File: config.mk
export PLATFORM = asap7
export DESIGN_NAME = fetch_unit
export DESIGN_NICKNAME = d
export VERILOG_FILES = /design/src/rtl/rv32i_types.sv /design/src/rtl/fetch_buffer.sv /design/src/rtl/fetch_unit.sv
export SDC_FILE = /design/constraint.sdc
export NUM_CORES = 1
export LEC_CHECK = 0
export BUFFER_PORTS_ARGS = -buffer_cell BUFx2_ASAP7_75t_R
export CORE_MARGIN = 0.5
export CORE_UTILIZATION = 40
export CORNER = BC
export CTS_CLUSTER_SIZE = 30
export DETAILED_ROUTE_END_ITERATION = 8
export MAX_ROUTING_LAYER = M5
export PLACE_DENSITY = 0.7
export SYNTH_ARGS = -nofsm -noshare
export SYNTH_HDL_FRONTEND = slang
export SYNTH_SLANG_ARGS = --single-unit
File: constraint.sdc
# times in ps, capacitances in fF
create_clock -name clk -period 660 [get_ports clk]
set_input_delay 0 -clock clk [delete_from_list [all_inputs] [get_ports clk]]
set_output_delay 0 -clock clk [all_outputs]
set_load 2 [all_outputs]
File: src/rtl/rv32i_types.sv
// Shared types and constants for the instruction fetch path.
package rv32i_types;

    // Fetch FSM: IDLE = buffer full, REQ = fetching at pc, KILL = waiting out a stale read.
    typedef enum logic [1:0] {
        IDLE = 2'd0,
        REQ  = 2'd1,
        KILL = 2'd2
    } fetch_state_t;

    // One buffered instruction together with the address it was fetched from.
    typedef struct packed {
        logic [31:0] pc;
        logic [31:0] inst;
    } fetch_entry_t;

    // Canonical RV32I NOP (addi x0, x0, 0), presented whenever the head is empty.
    localparam logic [31:0] NOP = 32'h00000013;

    // Instruction addresses are always word aligned.
    function automatic logic [31:0] align_word(input logic [31:0] addr);
        return {addr[31:2], 2'b00};
    endfunction

endpackage

File: src/rtl/fetch_buffer.sv
// Two-entry instruction FIFO between the fetch FSM and decode.
module fetch_buffer
    import rv32i_types::*;
#(
    parameter int DEPTH = 2
) (
    input  logic        clk,
    input  logic        rst,
    input  logic        push,
    input  logic [31:0] push_pc,
    input  logic [31:0] push_inst,
    input  logic        pop,
    input  logic        flush,
    output logic [1:0]  count,
    output logic        head_valid,
    output logic [31:0] head_pc,
    output logic [31:0] head_inst
);

    localparam logic [1:0] CAPACITY = 2'(DEPTH);

    fetch_entry_t mem [2];
    logic         wr_ptr_reg;
    logic         rd_ptr_reg;
    logic [1:0]   count_reg;
    logic         full;
    logic         push_ok;
    logic         pop_ok;

    assign full       = (count_reg == CAPACITY);
    assign head_valid = (count_reg != 2'd0);
    assign push_ok    = push && !full;
    assign pop_ok     = pop && head_valid;
    assign count      = count_reg;
    assign head_pc    = mem[rd_ptr_reg].pc;
    assign head_inst  = mem[rd_ptr_reg].inst;

    // Pointer and occupancy bookkeeping; flush discards everything at once.
    always_ff @(posedge clk or negedge rst) begin
        if (!rst) begin
            wr_ptr_reg <= 1'b0;
            rd_ptr_reg <= 1'b0;
            count_reg  <= 2'd0;
        end else if (flush) begin
            wr_ptr_reg <= 1'b0;
            rd_ptr_reg <= 1'b0;
            count_reg  <= 2'd0;
        end else begin
            if (push_ok) wr_ptr_reg <= ~wr_ptr_reg;
            if (pop_ok)  rd_ptr_reg <= ~rd_ptr_reg;
            count_reg <= count_reg + {1'b0, push_ok} - {1'b0, pop_ok};
        end
    end

    // Entry storage needs no reset: occupancy alone decides what is valid.
    always_ff @(posedge clk) begin
        if (push_ok && !flush) begin
            mem[wr_ptr_reg] <= '{pc: push_pc, inst: push_inst};
        end
    end

endmodule

File: src/rtl/fetch_unit.sv
// Instruction fetch: keeps a 2-deep buffer filled from instruction memory,
// handles decode stalls and branch redirects (including reads already in flight).
module fetch_unit
    import rv32i_types::*;
#(
    parameter logic [31:0] RESET_PC = 32'h00000060,
    parameter int          DEPTH    = 2
) (
    input  logic        clk,
    input  logic        rst,
    input  logic        stall,
    input  logic        redirect,
    input  logic [31:0] redirect_pc,
    output logic        i_read,
    output logic [31:0] i_address,
    input  logic        i_resp,
    input  logic [31:0] i_rdata,
    output logic        inst_valid,
    output logic [31:0] instruction,
    output logic [31:0] pc_out
);

    fetch_state_t state_reg, state_next;
    logic [31:0]  pc_reg, pc_next;
    logic [31:0]  kill_addr_reg, kill_addr_next;

    logic [1:0]   count;
    logic [1:0]   count_after;
    logic         head_valid;
    logic [31:0]  head_pc;
    logic [31:0]  head_inst;
    logic         push;
    logic         pop;

    // Redirect wins over both push and pop.
    assign pop         = head_valid && !stall;
    assign push        = (state_reg == REQ) && i_resp && !redirect;
    assign count_after = count + {1'b0, push} - {1'b0, pop};

    fetch_buffer #(
        .DEPTH (DEPTH)
    ) u_buffer (
        .clk        (clk),
        .rst        (rst),
        .push       (push),
        .push_pc    (pc_reg),
        .push_inst  (i_rdata),
        .pop        (pop),
        .flush      (redirect),
        .count      (count),
        .head_valid (head_valid),
        .head_pc    (head_pc),
        .head_inst  (head_inst)
    );

    // Next-state, next-pc and stale-address selection.
    always_comb begin
        state_next     = state_reg;
        pc_next        = pc_reg;
        kill_addr_next = kill_addr_reg;
        if (redirect) begin
            pc_next = align_word(redirect_pc);
            unique case (state_reg)
                IDLE: state_next = REQ;
                REQ: begin
                    if (!i_resp) begin
                        // Read still outstanding: keep presenting it until memory answers.
                        state_next     = KILL;
                        kill_addr_next = pc_reg;
                    end
                end
                // The stale read may complete in this same cycle; only then leave KILL.
                KILL: if (i_resp) state_next = REQ;
                default: state_next = REQ;
            endcase
        end else begin
            unique case (state_reg)
                IDLE: if (pop) state_next = REQ;
                REQ: begin
                    if (i_resp) begin
                        pc_next    = pc_reg + 32'd4;
                        state_next = (count_after == 2'd2) ? IDLE : REQ;
                    end
                end
                KILL: if (i_resp) state_next = REQ;
                default: state_next = REQ;
            endcase
        end
    end

    // FSM and address registers; reset leaves a fetch of RESET_PC pending.
    always_ff @(posedge clk or negedge rst) begin
        if (!rst) begin
            state_reg     <= REQ;
            pc_reg        <= align_word(RESET_PC);
            kill_addr_reg <= align_word(RESET_PC);
        end else begin
            state_reg     <= state_next;
            pc_reg        <= pc_next;
            kill_addr_reg <= kill_addr_next;
        end
    end

    // The read request is masked directly by reset so it drops immediately.
    assign i_read      = rst && (state_reg != IDLE);
    assign i_address   = (state_reg == KILL) ? kill_addr_reg : pc_reg;
    assign inst_valid  = head_valid;
    assign instruction = head_valid ? head_inst : NOP;
    assign pc_out      = head_valid ? head_pc : 32'd0;

endmodule

==> flow_metrics.tcl, run 1 <==
set metrics [dict create \
    outcome "finished, final reports clean" \
    timing.max_cap.violations 0 \
    die_y_um 19.70 \
    io_buffers 160 \
    grt_usage 0.1298 \
    synth_cell_type_count 32 \
    cts_buffer_depth 2 \
    ys_warn_count 1 \
    reg2reg_from "state_reg[0]" \
    wl_m4_um 323 \
    most-common-layout-cells "BUFx2 (478), DFFHQNx1 (124), AND2x2 (106), NAND2x1 (104)" \
    min_delay_path_depth 6 \
    htreeDepth 4 \
    cp.arrival_ps 395 \
    power_leakage_nw 103.7 \
    post-dp-hpwl_um 1920 \
    finalSetupViolCount 0 \
    yosys-top-cells-area "DFFHQNx1 (26%), DFFASRHQNx1 (18%), AOI21x1 (7.4%)" \
    num_rows 69 \
    dieArea_um2 388.1 \
    clock_skew_ps 5.434 \
    gp_congestion 0.5806 \
    min_to "u_buffer.count[0]" \
    wl_m2_um 1226 \
    ctsResizeCount 0 \
    ctsHoldBuffers 270 \
    power.internal_mw 1.313 \
    rsz0062_at_grt "no" \
    vias 11172 \
    cts_sinks 190 \
    critPathMaxFanout 87 \
    synth-seq-cells 190 \
    wl_m3_um 1586 \
    synth.avg_cell_area_um2 0.1337 \
    power.share.sequential 0.464 \
    mostFrequentLayoutCell "BUFx2" \
    ff2ff_setup_slack_ps 298 \
    min_path_type "input pin to flop" \
    cts_root_buf "BUFx4" \
    timing.final.crit_share 0.5978 \
    net-switching-power_uw 632.3 \
    postRouteWirelength_um 3209 \
    grt_pass1_vias 10215 \
    cts_buffers 17 \
    syn-cell-area_um2 139.9 \
    timing.fmax_ghz 2.535 \
    dieWidth_um 19.70 \
    layout_min_cycle_time_ps 394.5 \
    diodes 0 \
    dr.first_iter.drc_count 190 \
    finalMaxSlewViolations 0 \
    layout.nets 1582 \
    wl_per_cell_um 1.928 \
    start_kind "flop" \
    synth_seq_area_share 0.4374 \
    viasPerCell 6.714 \
    cts_tree "built" \
    ant_nets 0 \
    worst_pin_slew_ps 232.0 \
    grt.overflow.total 0 \
    hold_start "stall" \
    synthToLayoutAreaGrowth_pct 28.59 \
    p_comb_frac 0.350 \
    drive_above_1_share 0.4967 \
    synthCells 1046 \
    endpoint_kind "primary output" \
    hold_ws_ps 4.141 \
    grt_max_degree 88 \
    grt_first_pass_wirelength_um 4990 \
    core_um2 347.1 \
    critPathKind "flop to primary output" \
    synth_top_area_frac 0.2585 \
    switching_share 0.3250 \
    worstPathRequired_ps 660 \
    cts_setup_buffers 0 \
    clockPowerShare 0.186 \
    power_per_cell_area_mw_per_mm2 10820 \
    relSlewSlack 0.2751 \
    synth_top_area_cell "DFFHQNx1" \
    initial_core_util 0.4030 \
    tns_ps 0 \
    ios 167 \
    r2r-end "u_buffer.mem[0][57]" \
    synth_ff_type "DFFHQNx1" \
    hold_viol 0 \
    ir_drop_v 0.003053 \
    drc_errors 0 \
    clkLatencyLatePin_ps 66 \
    dr.pass1.iters 3 \
    largest_reg_flops 124 \
    clk_pin_slew_worst_paths_ps 15 \
    ff2ff_path_depth 6 \
    synthArstFlopShare 0.3474 \
]
==> power groups by stage <==
stage               combinational, mW  sequential, mW  clock (mW)
detailed placement              0.590           0.916           0
global placement                0.585           0.912           0
floorplan                       0.531           0.881           0
CTS                             0.669           0.902       0.366
finish                          0.681           0.903       0.361
global route                    0.714           0.913       0.378
==> stage by stage <==
step           worst slack, ps  utilization  instances  power, mW  cell area (um2)
3_3_place_gp             292.4       0.4363       1316      1.498            151.4
2_1_floorplan            436.6            -       1114      1.411            142.8
6_report                 265.5       0.5182       1664      1.945            179.9
4_1_cts                  291.8       0.5085       1618      1.937            176.5
5_1_grt                  260.6       0.5182       1664      2.006            179.9
3_5_place_dp             291.0       0.4363       1316      1.506            151.4
==> cell type report <==
type | count | area [um2]
Clock buffer | 22 | 4.243
Clock inverter | 10 | 1.152
Fill cell | 1679 | 167.2
Inverter | 70 | 3.062
Multi-Input combinational cell | 677 | 67.30
Sequential cell | 190 | 61.18
Tap cell | 138 | 4.024
Tie cell | 70 | 3.062
Timing Repair Buffer | 487 | 35.84
==> metal layers <==
layer	global-route usage	vias to the layer above	part of all wire
M1	-	4358	-
M2	0.2365	6014	0.38
M3	0.2018	701	0.49
M4	0.02732	99	0.10
M5	0.02124	0	0.023
M6	-	0	0
M7	-	-	0
==> worst max-delay path, stage by stage (launching register included) <==
cell and delay (ps):
DFFASRHQNx1 132, BUFx6f 44, INVx1 40, AO21x1 27, NAND2x1 8, BUFx2 20
==> logic make-up (layout without fill, tap and decap cells) <==
family	after synthesis	after routing	synth area share
AOI/OAI and AO/OA	311	311	0.2395
xor gates and xnor gates	14	14	0.01616
buffers and inverters	177	589	0.08100
DFF	190	190	0.4374
other	2	70	0.0006255
and+or+nand+nor	352	352	0.2253
==> synth_stat cells (all sizes together), types with 3 or more instances <==
| master | count |
|---|---|
| OAI21 | 11 |
| AO21 | 89 |
| OR5 | 6 |
| AO221 | 3 |
| AND4 | 4 |
| NOR2 | 43 |
| OR3 | 21 |
| DFFHQN | 124 |
| OR4 | 22 |
| XNOR2 | 5 |
| AND2 | 106 |
| XOR2 | 9 |
| OA211 | 66 |
| BUF | 107 |
| AO22 | 6 |
| AND3 | 38 |
| AOI21 | 89 |
| OR2 | 6 |
| INV | 70 |
| DFFASRHQN | 66 |
| OA21 | 44 |
| NAND2 | 104 |
==> worst max path at each step <==
stage | startpoint | endpoint | slack (ps) | depth (start not counted)
5_1_grt | u_buffer.rd_ptr_reg | instruction[4] | 261 | 5
4_1_cts | u_buffer.rd_ptr_reg | instruction[4] | 292 | 5
2_1_floorplan | pc_reg[5] | pc_reg[31] | 437 | 7
3_5_place_dp | state_reg[0] | u_buffer.mem[0][57] | 291 | 6
3_3_place_gp | state_reg[0] | u_buffer.mem[0][57] | 292 | 6
6_report | u_buffer.rd_ptr_reg | instruction[4] | 265 | 5
Note: power is estimated with default switching activity, not from simulation.
==> inputs of run 2 (changes only) <==
- clock period: 660 -> 370 ps (I/O delays scaled with it)
==> run 2 against run 1 <==
  * Combinational power grew 79%
  * Largest power group unchanged
  * Cell count grew 0.54%
  * Routed wire length grew 1.5%
  * Utilization grew 0.46 points
  * Setup slack lost 200 ps
  * Non-clock buffer count grew 9
  * Hold slack lost 0.23 ps
  * Global-route usage grew 0.12 points
  * Sequential share of layout area shrank 0.30 points
  * Critical endpoint is now i_address[5]
  * Die area is the same
==> flow_metrics.tcl, run 2 (synthesis results as in run 1) <==
set metrics [dict create \
    timing.max_cap.violations 0 \
    drive_above_1_share 0.4997 \
    cts_root_buf "BUFx4" \
    initial_core_util 0.4030 \
    vias 11318 \
    reg2reg_from "state_reg[0]" \
    ctsHoldBuffers 273 \
    die_y_um 19.70 \
    power_mw 3.572 \
    cts_buffers 17 \
    critPathKind "flop to primary output" \
    min_to "pc_reg[10]" \
    core_um2 347.1 \
    endpoint_kind "primary output" \
    ff2ff_path_depth 5 \
    clk_pin_slew_worst_paths_ps 16 \
    dpl.cell_count 1324 \
    startpoint "state_reg[1]" \
    timing.final.crit_share 0.8273 \
    ctsResizeCount 0 \
    timing.fmax_ghz 3.267 \
    critPathMaxFanout 36 \
    place_area_um2 152.2 \
    crit_buf_inv 4 \
    dr.first_iter.drc_count 267 \
    grt_usage 0.1310 \
    cts_buffer_depth 2 \
    gp_congestion 0.5850 \
    min_path_type "input pin to flop" \
    finalSetupViolCount 0 \
    wl_per_cell_um 1.947 \
    num_rows 69 \
    cp_top_family "buffers and inverters" \
    postLayoutCoreUtil 0.5228 \
    dieWidth_um 19.70 \
    largest_reg_flops 124 \
    worst_pin_slew_ps 178.2 \
    cts_sinks 190 \
    post-dp-hpwl_um 1966 \
    grt_pass1_vias 10466 \
    power_leakage_nw 105.9 \
    relSlewSlack 0.4431 \
    viasPerCell 6.765 \
    diodes 0 \
    postRouteWirelength_um 3257 \
    layout.nets 1591 \
    cts_tree "built" \
    cts_setup_buffers 0 \
    ir_drop_v 0.005945 \
    dr.pass1.iters 4 \
    r2r-end "u_buffer.mem[1][12]" \
    stdcell_area_um2 181.4 \
    start_kind "flop" \
    cpPeakStageDelay_ps 63 \
    layout_min_cycle_time_ps 306.1 \
    hold_viol 0 \
    io_buffers 160 \
    crit_path_top_delay_cell "NAND2x1" \
    ff2ff_setup_slack_ps 87 \
    power_per_cell_area_mw_per_mm2 19690 \
    worstPathRequired_ps 370 \
    ios 167 \
    grt.overflow.total 0 \
    outcome "finished, final reports clean" \
    tns_ps 0 \
    finalMaxSlewViolations 0 \
    min_delay_path_depth 7 \
    clkLatencyLatePin_ps 66 \
    ant_nets 0 \
    most-common-layout-cells "BUFx2 (480), DFFHQNx1 (124), AND2x2 (106), NAND2x1 (104)" \
    dieArea_um2 388.1 \
    mostFrequentLayoutCell "BUFx2" \
    synthToLayoutAreaGrowth_pct 29.73 \
    hold_start "redirect_pc[10]" \
    grt_max_degree 64 \
    htreeDepth 4 \
    clock_skew_ps 5.262 \
    rsz0062_at_grt "no" \
    drc_errors 0 \
    cp.arrival_ps 306 \
    cp_cell_sequence "INVx1 > BUFx3 > NAND2x1 > BUFx6f > AOI21x1 > BUFx2" \
    grt_first_pass_wirelength_um 5047 \
    fin_cells 1673 \
]
==> run 2: tightest hold or removal path, cell delays in order <==
cell and delay [ps]:
BUFx2 10, BUFx2 12, BUFx2 12, AND2x2 12, BUFx2 12, AO21x1 12, BUFx2 12
==> run 2: area by class of cell <==
| type | count | area [um2] |
|---|---|---|
| fill | 1624 | 165.6 |
| multi-input combinational | 677 | 67.30 |
| sequential | 190 | 61.18 |
| timing repair buffer | 496 | 36.67 |
| clock buffer | 26 | 5.686 |
| tap | 138 | 4.024 |
| inverter | 70 | 3.062 |
| tie | 70 | 3.062 |
| clock inverter | 6 | 0.4666 |
==> run 2: routing by layer <==
metal  wire (um)  global-route usage
M4           327             0.02448
M7             0                   -
M3          1637              0.2090
M5            67             0.02082
M2          1224              0.2354
M6             0                   -
==> run 2: power by group <==
| group | switching, mW | total (mW) | internal, mW | leakage, nW |
|---|---|---|---|---|
| Sequential | 0.256 | 1.61 | 1.35 | 26.7 |
| Clock | 0.299 | 0.741 | 0.442 | 5.81 |
| Combinational | 0.569 | 1.22 | 0.655 | 73.3 |
==> run 2: how the worst max path moves through the flow <==
| stage | end | cells past startpoint |
|---|---|---|
| 2_1_floorplan | pc_reg[31] | 7 |
| 3_3_place_gp | u_buffer.mem[1][28] | 5 |
| 3_5_place_dp | u_buffer.mem[1][28] | 5 |
| 4_1_cts | i_address[3] | 6 |
| 5_1_grt | i_address[5] | 6 |
| 6_report | i_address[5] | 6 |
==> run 2: per-stage QoR <==
step	setup WS [ps]	hold WS (ps)
after floorplan	146.6	-25.79
after global placement	79.72	13.91
after detailed placement	79.36	14.00
after CTS	65.63	-33.91
after global routing	56.33	0.4979
final	63.89	3.910
==> inputs of run 3 (changes only) <==
- clock period: 370 -> 300 ps (I/O delays scaled with it)
==> run 3 against run 2 <==
  * Critical path depth unchanged
  * Via count decreased by 0.49%
  * Combinational power increased by 26%
  * Global-route usage about the same
  * Routed wire length decreased by 1.1%
  * Critical path type unchanged
==> flow_metrics.tcl, run 3 (synthesis results as in run 1) <==
set metrics [dict create \
    ctsHoldBuffers 276 \
    min_path_type "input pin to asynchronous set/reset pin" \
    largest_reg_flops 124 \
    diodes 0 \
    dieWidth_um 19.70 \
    layout_min_cycle_time_ps 270.9 \
    postRouteWirelength_um 3222 \
    power_leakage_nw 107.1 \
    rsz0062_at_grt "no" \
    dieArea_um2 388.1 \
    htreeDepth 4 \
    hold_viol 0 \
    dr.pass1.iters 4 \
    clk_pin_slew_worst_paths_ps 14 \
    clock_skew_ps 5.472 \
    num_rows 69 \
    finalSetupViolCount 0 \
    dp_slack_ps 52.43 \
    mostFrequentLayoutCell "BUFx2" \
    grt.overflow.total 0 \
    finalMaxSlewViolations 0 \
    wl_m2_um 1258 \
    worstPathRequired_ps 300 \
    outcome "finished, final reports clean" \
    drive_above_1_share 0.5039 \
    critPathKind "flop to primary output" \
    synthToLayoutAreaGrowth_pct 30.70 \
    grt_max_degree 69 \
    endpoint_kind "primary output" \
    ant_nets 0 \
    grt_pass1_vias 10200 \
    gp_congestion 0.5956 \
    clkLatencyLatePin_ps 67 \
    multi_input_area_um2 67.30 \
    post-dp-hpwl_um 2006 \
    timing.final.crit_share 0.9029 \
    wl_m4_um 308 \
    ir_drop_v 0.006928 \
    grt_first_pass_wirelength_um 5018 \
    cp.arrival_ps 271 \
    initial_core_util 0.4030 \
    start_kind "flop" \
    drc_errors 0 \
    layout.nets 1604 \
    cts_root_buf "BUFx4" \
    cts_tree "built" \
    timing.max_cap.violations 0 \
    io_buffers 160 \
    power_per_cell_area_mw_per_mm2 24030 \
    timing.fmax_ghz 3.692 \
    ios 167 \
    dr.first_iter.drc_count 191 \
    wl_per_cell_um 1.911 \
    grt_usage 0.1307 \
    cts_sinks 190 \
    cts_buffers 17 \
    worst_pin_slew_ps 136.6 \
    wl_m3_um 1598 \
    hold_ws_ps 0.2627 \
    most-common-layout-cells "BUFx2 (474), DFFHQNx1 (124), AND2x2 (106), NAND2x1 (104)" \
    n_fill_cell 1677 \
    tns_ps 0 \
    core_um2 347.1 \
    fin_ws_ps 29.13 \
    regArea_um2 61.18 \
    viasPerCell 6.680 \
    die_y_um 19.70 \
    ctsResizeCount 0 \
    cts_buffer_depth 2 \
    cts_setup_buffers 0 \
    vias 11263 \
    relSlewSlack 0.5732 \
    critPathMaxFanout 36 \
]
## run 3: where the power goes
part / internal, mW / switching [mW] / total, mW
clock network: 0.511 / 0.384 / 0.895
registers: 1.67 / 0.290 / 1.96
logic: 0.818 / 0.724 / 1.54
total: 3.00 / 1.40 / 4.39
## run 3: final cells by class
cell class | count | share of cell area
Tap cell | 138 | 0.02201
Inverter | 70 | 0.01675
Timing Repair Buffer | 509 | 0.2077
Sequential cell | 190 | 0.3347
Clock inverter | 8 | 0.005184
Clock buffer | 24 | 0.02879
Multi-Input combinational cell | 677 | 0.3682
Tie cell | 70 | 0.01675
## run 3: critical path, stage by stage (launching register included)
cell	delay, ps
DFFASRHQNx1	52
INVx1	12
BUFx3	35
NAND2x1	24
BUFx3	34
AOI21x1	12
BUFx2	19
## run 3: per-layer routing
layer / track usage / share of wire / up-vias
M2: 0.2410 / 0.39 / 6108
M7: - / 0 / -
M3: 0.2066 / 0.50 / 669
M5: 0.01903 / 0.018 / 0
M6: - / 0 / 0
M4: 0.02226 / 0.096 / 85
M1: - / - / 4401
## run 3: final timing paths
check | start | end | slack, ps | cells after the start
worst max register to register | pc_reg[4] | pc_reg[31] | 32 | 6
max in group asynchronous | rst | state_reg[0] | 232 | 5
min in group clk | redirect_pc[27] | pc_reg[27] | 3 | 7
worst max-delay path | state_reg[1] | i_address[26] | 29 | 6
worst min-delay path | rst | kill_addr_reg[3] | 0.3 | 5
worst min register to register | u_buffer.mem[0][55] | u_buffer.mem[0][55] | 37 | 1
## run 3: per-stage QoR
step	instance area, um2	power [mW]	cells	util
2_1_floorplan	142.8	3.105	1114	-
3_3_place_gp	153.7	3.314	1340	0.4428
3_5_place_dp	153.7	3.334	1340	0.4428
4_1_cts	180.0	4.380	1648	0.5187
5_1_grt	182.8	4.523	1686	0.5267
6_report	182.8	4.393	1686	0.5267
